`config.mk`:
```
export PLATFORM = ihp-sg13g2
export DESIGN_NAME = jtframe_upi_dbb
export DESIGN_NICKNAME = d
export VERILOG_FILES = /design/src/rtl/jtframe_upi_dbb.sv
export SDC_FILE = /design/constraint.sdc
export NUM_CORES = 1
export LEC_CHECK = 0
export ABC_AREA = 1
export BUFFER_PORTS_ARGS = -buffer_cell sg13g2_buf_2
export CORE_ASPECT_RATIO = 0.9
export CORE_MARGIN = 20
export CORE_UTILIZATION = 54
export CTS_BUF_LIST = sg13g2_buf_8 sg13g2_buf_16
export DETAILED_ROUTE_END_ITERATION = 16
export GPL_TIMING_DRIVEN = 1
export MAX_ROUTING_LAYER = Metal4
export PLACE_DENSITY = 0.95
export SLEW_MARGIN = 25
export SYNTH_ARGS = -nofsm -noshare
export SYNTH_HDL_FRONTEND = slang
export SYNTH_SLANG_ARGS = --single-unit
export TNS_END_PERCENT = 100
```
`constraint.sdc`:
```
create_clock -name clk -period 2.12 [get_ports clk]
set_input_delay 0.636 -clock clk [delete_from_list [all_inputs] [get_ports clk]]
set_output_delay 0.636 -clock clk [all_outputs]
set_load 0.03 [all_outputs]
```
`src/rtl/jtframe_upi_dbb.sv`:
```
// jtframe_upi_dbb: host-side Data Bus Buffer of a UPI-41/42 MCU.
// Holds DBBIN, DBBOUT and STATUS (OBF, IBF, F0, F1, user bits [7:4]) and
// produces the MCU-side IBF event for each accepted host write.
// Ports:
//   clk, rst                 clock, synchronous active-high reset
//   host_cs_i/a0_i/wr_i/rd_i host bus control (strobes are levels)
//   host_din_i / host_dout_o host write data / combinational read data
//   host_irq_o               OBF interrupt to host
//   mcu_dbbin_o              DBBIN contents to the MCU core
//   mcu_in_i / mcu_out_i     IN A,DBB / OUT DBB,A pulses
//   mcu_dout_i               data for OUT DBB,A and MOV STS,A
//   mcu_sts_wr_i             MOV STS,A pulse (bits 7:4)
//   mcu_f0_op_i/mcu_f1_op_i  00 none, 01 clear, 10 complement, 11 no-op
//   ibf_o, obf_o, f0_o, f1_o status flags
//   ibf_evt_o                one-cycle pulse per accepted host write
//   ovr_o                    one-cycle pulse when a write overwrote unread data
module jtframe_upi_dbb #(
    parameter bit STS_EN  = 1'b1,
    parameter bit OBF_IRQ = 1'b1
) (
    input  logic       clk,
    input  logic       rst,
    input  logic       host_cs_i,
    input  logic       host_a0_i,
    input  logic       host_wr_i,
    input  logic       host_rd_i,
    input  logic [7:0] host_din_i,
    output logic [7:0] host_dout_o,
    output logic       host_irq_o,
    output logic [7:0] mcu_dbbin_o,
    input  logic       mcu_in_i,
    input  logic       mcu_out_i,
    input  logic [7:0] mcu_dout_i,
    input  logic       mcu_sts_wr_i,
    input  logic [1:0] mcu_f0_op_i,
    input  logic [1:0] mcu_f1_op_i,
    output logic       ibf_o,
    output logic       obf_o,
    output logic       f0_o,
    output logic       f1_o,
    output logic       ibf_evt_o,
    output logic       ovr_o
);

    localparam int unsigned DW = 8;
    localparam int unsigned SW = 4;

    localparam logic [1:0] OP_CLR = 2'b01;
    localparam logic [1:0] OP_CPL = 2'b10;

    logic [DW-1:0] dbbin_q,  dbbin_d;
    logic [DW-1:0] dbbout_q, dbbout_d;
    logic [SW-1:0] sts_hi_q, sts_hi_d;
    logic          ibf_q,    ibf_d;
    logic          obf_q,    obf_d;
    logic          f0_q,     f0_d;
    logic          f1_q,     f1_d;
    logic          evt_q,    evt_d;
    logic          ovr_q,    ovr_d;
    logic          irq_q,    irq_d;
    // Edge-detect history plus an arm flag that suppresses detection in the
    // first cycle after reset, so a strobe held through reset is ignored.
    logic          wr_q,     wr_d;
    logic          rd_q,     rd_d;
    logic          rd_a0_q,  rd_a0_d;
    logic          arm_q,    arm_d;

    logic          wr_s, rd_s;
    logic          wr_evt, rd_rise, rd_end;
    logic [DW-1:0] status;

    assign wr_s    = host_cs_i & host_wr_i;
    assign rd_s    = host_cs_i & host_rd_i;
    assign wr_evt  = arm_q & wr_s & ~wr_q;
    assign rd_rise = rd_s & ~rd_q;
    // Only data reads (a0 latched low at strobe rise) consume DBBOUT.
    assign rd_end  = arm_q & ~rd_s & rd_q & ~rd_a0_q;

    assign status  = {(STS_EN ? sts_hi_q : SW'(0)), f1_q, f0_q, ibf_q, obf_q};

    // Host read mux, combinational so data is valid while the strobe is high
    always_comb begin
        host_dout_o = '0;
        if (rd_s) begin
            host_dout_o = host_a0_i ? status : dbbout_q;
        end
    end

    // Next-state logic with set-wins priority for IBF/OBF and host-wins for F1
    always_comb begin
        dbbin_d  = dbbin_q;
        dbbout_d = dbbout_q;
        sts_hi_d = sts_hi_q;
        ibf_d    = ibf_q;
        obf_d    = obf_q;
        f0_d     = f0_q;
        f1_d     = f1_q;
        evt_d    = wr_evt;
        ovr_d    = wr_evt & ibf_q & ~mcu_in_i;
        wr_d     = wr_s;
        rd_d     = rd_s;
        rd_a0_d  = rd_a0_q;
        arm_d    = 1'b1;

        // A read already in progress when detection arms is treated as a status read
        if (rd_rise) begin
            rd_a0_d = arm_q ? host_a0_i : 1'b1;
        end

        if (mcu_in_i) begin
            ibf_d = 1'b0;
        end
        if (wr_evt) begin
            ibf_d   = 1'b1;
            dbbin_d = host_din_i;
        end

        if (rd_end) begin
            obf_d = 1'b0;
        end
        if (mcu_out_i) begin
            obf_d    = 1'b1;
            dbbout_d = mcu_dout_i;
        end

        if (mcu_sts_wr_i && STS_EN) begin
            sts_hi_d = mcu_dout_i[7:4];
        end

        case (mcu_f0_op_i)
            OP_CLR:  f0_d = 1'b0;
            OP_CPL:  f0_d = ~f0_q;
            default: f0_d = f0_q;
        endcase

        case (mcu_f1_op_i)
            OP_CLR:  f1_d = 1'b0;
            OP_CPL:  f1_d = ~f1_q;
            default: f1_d = f1_q;
        endcase
        if (wr_evt) begin
            f1_d = host_a0_i;
        end

        irq_d = OBF_IRQ ? obf_d : 1'b0;
    end

    // State registers
    always_ff @(posedge clk) begin
        if (rst) begin
            dbbin_q  <= '0;
            dbbout_q <= '0;
            sts_hi_q <= '0;
            ibf_q    <= 1'b0;
            obf_q    <= 1'b0;
            f0_q     <= 1'b0;
            f1_q     <= 1'b0;
            evt_q    <= 1'b0;
            ovr_q    <= 1'b0;
            irq_q    <= 1'b0;
            wr_q     <= 1'b0;
            rd_q     <= 1'b0;
            rd_a0_q  <= 1'b0;
            arm_q    <= 1'b0;
        end else begin
            dbbin_q  <= dbbin_d;
            dbbout_q <= dbbout_d;
            sts_hi_q <= sts_hi_d;
            ibf_q    <= ibf_d;
            obf_q    <= obf_d;
            f0_q     <= f0_d;
            f1_q     <= f1_d;
            evt_q    <= evt_d;
            ovr_q    <= ovr_d;
            irq_q    <= irq_d;
            wr_q     <= wr_d;
            rd_q     <= rd_d;
            rd_a0_q  <= rd_a0_d;
            arm_q    <= arm_d;
        end
    end

    assign mcu_dbbin_o = dbbin_q;
    assign host_irq_o  = irq_q;
    assign ibf_o       = ibf_q;
    assign obf_o       = obf_q;
    assign f0_o        = f0_q;
    assign f1_o        = f1_q;
    assign ibf_evt_o   = evt_q;
    assign ovr_o       = ovr_q;

endmodule

```
==> results_dict.tcl <==
set metrics [dict create \
    tightest_slew_ns 0.185 \
    max-slew-margin-rel 0.926 \
    yosysWarnings 1 \
    crit_slowest_cell "buf_1" \
    timing.clock.skew_ns 0.00159 \
    wirelength_routed_um 5210 \
    netlist.top_cell.by_area "dfrbpq_1" \
    design.final.nets 280 \
    worstPathRequired_ns 1.48 \
    drc_errors 0 \
    setup_total_negative_slack_ns 0 \
    placement_rows 16 \
    worstPathArrival_ns 1.30 \
    rsz_0062_raised_after_global_routing "no" \
    register_area_um2 1470 \
    cts.hold.buffers_added 0 \
    cellPowerDensity_nw_per_um2 408 \
    hold_viol 0 \
    fmax_ghz 0.516 \
    grt_use_total 0.0912 \
    tritoncts "done" \
    post_dp_cell_area_um2 3200 \
    logic_pwr_share 0.082 \
    htree_num_levels 3 \
    postSynthAreaPerCell_um2 16.2 \
    synth_compound_gate_area_share 0.164 \
    synthXorXnorAreaFrac 0 \
    dp_cells 240 \
    finalMaxSlewViolations 0 \
    globalplace.congestion 0.614 \
    critPathMaxFanout 8 \
    clk_transition_reported_paths_ns 0.02 \
    status "completed" \
    die_width_um 112 \
    seqPwrFrac 0.581 \
    dr_total_vias 1254 \
    grt_pass1_wl_um 8200 \
    power.net_switching_mw 0.240 \
    muxShareOfSynthArea 0 \
    setup.worst_path.start_class "input pin" \
    critPathCaptureType "output pin" \
    post_drt_via_cell_ratio 5.00 \
    worstRegToRegCells 8 \
    power.share.switching 0.172 \
    nFillCells 180 \
    internal-power_mw 1.16 \
    p_clk_frac 0.337 \
    multi_input_area_um2 829 \
    diodes 0 \
    dominant_combinational_cell_family_by_area_after_synthesis "compound AO/OA/AOI/OAI gates" \
    setup_violations 0 \
    yosysTopAreaCellShare 0.578 \
    yosys-top-cells-count "dfrbpq_1 (30), a21oi_1 (24), nor2_1 (22), o21ai_1 (22), inv_1 (17)" \
    hold-worst-slack_ns 0.298 \
    detail_route.iter0.violations 49 \
    period_share 0.914 \
    finish.instance_area_um2 3430 \
    post_synthesis_register_bit_count 30 \
    vias_in_the_first_global_route 1298 \
    cts_sinks 30 \
    die_height_um 105 \
    synth-simple-area-share 0.162 \
    post_cts.resized_instances 0 \
    holdPathStages 2 \
    timing.setup.critical_path_class "input pin to output pin" \
    grt.overflow.total 0 \
    detailed_placer_s_ending_hpwl_um 3970 \
    cp_slowest_stage_delay_ns 0.17 \
    critical_path.cell_chain "buf_2 > nand2_2 > inv_2 > buf_1 > o21ai_1 > a21oi_1 > buf_2" \
    grt_antenna_before_repair 0 \
    yosys.cell_count.top_type "dfrbpq_1" \
    cts.repair_timing.setup_buffer_count 0 \
    initial_utilization 0.584 \
    wl_per_cell_um 20.7 \
    max_cap_viol_count 0 \
    layout-drive-gt1-share 0.287 \
    seq_area_frac_synth 0.578 \
    clock_tree.root_cell "buf_8" \
    period_minus_slack_ns 1.94 \
    fin_cells 251 \
    clkLatencyLatePin_ns 0.16 \
    worst_ir_drop_vdd_v 0.00302 \
    postSynthCellCount 157 \
    boundaryPins 52 \
    die_area_um2 11800 \
    cts_buffers 9 \
    worst_path_most_repeated_cell "buf_2" \
    drt_pre_antenna_iters 4 \
    num_tap_cells 0 \
    syn_area_um2 2540 \
    coreArea_um2 4350 \
    count_of_port_buffers_added_during_placement 51 \
    ys_dominant_reg_cell "dfrbpq_1" \
    flow.area_growth_from_synthesis_pct 34.8 \
    synth_area_leaders "dfrbpq_1 (58%), a21oi_1 (8.6%), o21ai_1 (7.9%), nor2_1 (6.3%), nor3_1 (3.9%)" \
    fanout_violations 0 \
    p_leak_nw 82.8 \
    clock_path_buffers 2 \
    grt_max_degree 9 \
    hold_path_class "flop to flop" \
    yosysUniqueCellTypes 21 \
    final_antenna_net_count 0 \
]
-- path summary, 6_finish.rpt --
path	end	slack, ns	start
max reg2reg	mcu_dbbin_o[2]	1.10	arm_q
min reg2reg	dbbout_q[1]	0.30	dbbout_q[1]
min	dbbout_q[1]	0.30	dbbout_q[1]
max	host_dout_o[0]	0.18	host_cs_i
-- metal layers --
metal	wire [um]	part of all wire	GRT usage	vias to the layer above
Metal5	0	0	-	-
Metal4	92	0.018	0	0
Metal3	1860	0.36	0.0851	33
Metal2	3250	0.62	0.191	528
Metal1	-	-	-	693
-- flip-flops by register name, summed over array words and instances (netlist names) --
name	count
sts_hi_q	4
rd_a0_q	1
host_irq_o	1
f0_o	1
dbbout_q	8
ibf_o	1
ibf_evt_o	1
f1_o	1
ovr_o	1
arm_q	1
mcu_dbbin_o	8
rd_q	1
wr_q	1
-- kinds of logic (layout without fill, tap and decap cells) --
| group | after synthesis | count (layout) |
|---|---|---|
| compound gates | 46 | 46 |
| buf+inv | 31 | 96 |
| flops | 30 | 30 |
| other cells | 1 | 30 |
| simple gates | 49 | 49 |
-- final cells by class --
cell class / instances / share of cell area
inverters: 24 / 0.0440
multi-input cells: 95 / 0.242
tie cells: 30 / 0.0636
clock inverters: 2 / 0.00318
flip-flops and latches: 30 / 0.429
repair buffers: 61 / 0.156
clock buffers: 9 / 0.0620
-- placed cells by master (no fill, tap or decap), drive strengths merged --
master / synthesis / routed
a21oi: 24 / 24
buf: 7 / 70
dfrbpq: 30 / 30
inv: 24 / 26
nand2: 8 / 8
nand2b: 1 / 1
nand3: 1 / 1
nor2: 23 / 23
nor2b: 3 / 3
nor3: 12 / 12
nor4: 1 / 1
o21ai: 22 / 22
tiehi: 1 / 30
-- worst max-delay path, delay by kind of cell --
family          cells  cell delay, ns
simple gates        1            0.08
buf+inv             4            0.40
compound gates      2            0.18
-- metrics by stage --
step,worst slack (ns),power [mW],utilization
final,0.182,1.40,0.787
after global placement,0.203,0.926,0.735
after CTS,0.171,1.40,0.787
after global routing,0.0908,1.44,0.787
after detailed placement,0.174,0.929,0.735
after floorplan,0.394,0.884,-
-- power groups by stage --
stage / Clock [mW] / Sequential [mW] / Combinational (mW)
floorplan: 0 / 0.826 / 0.0581
global placement: 0 / 0.817 / 0.109
detailed placement: 0 / 0.817 / 0.112
CTS: 0.476 / 0.812 / 0.114
global route: 0.499 / 0.814 / 0.127
finish: 0.471 / 0.812 / 0.114
No activity file was read; power rests on OpenSTA's default activity.
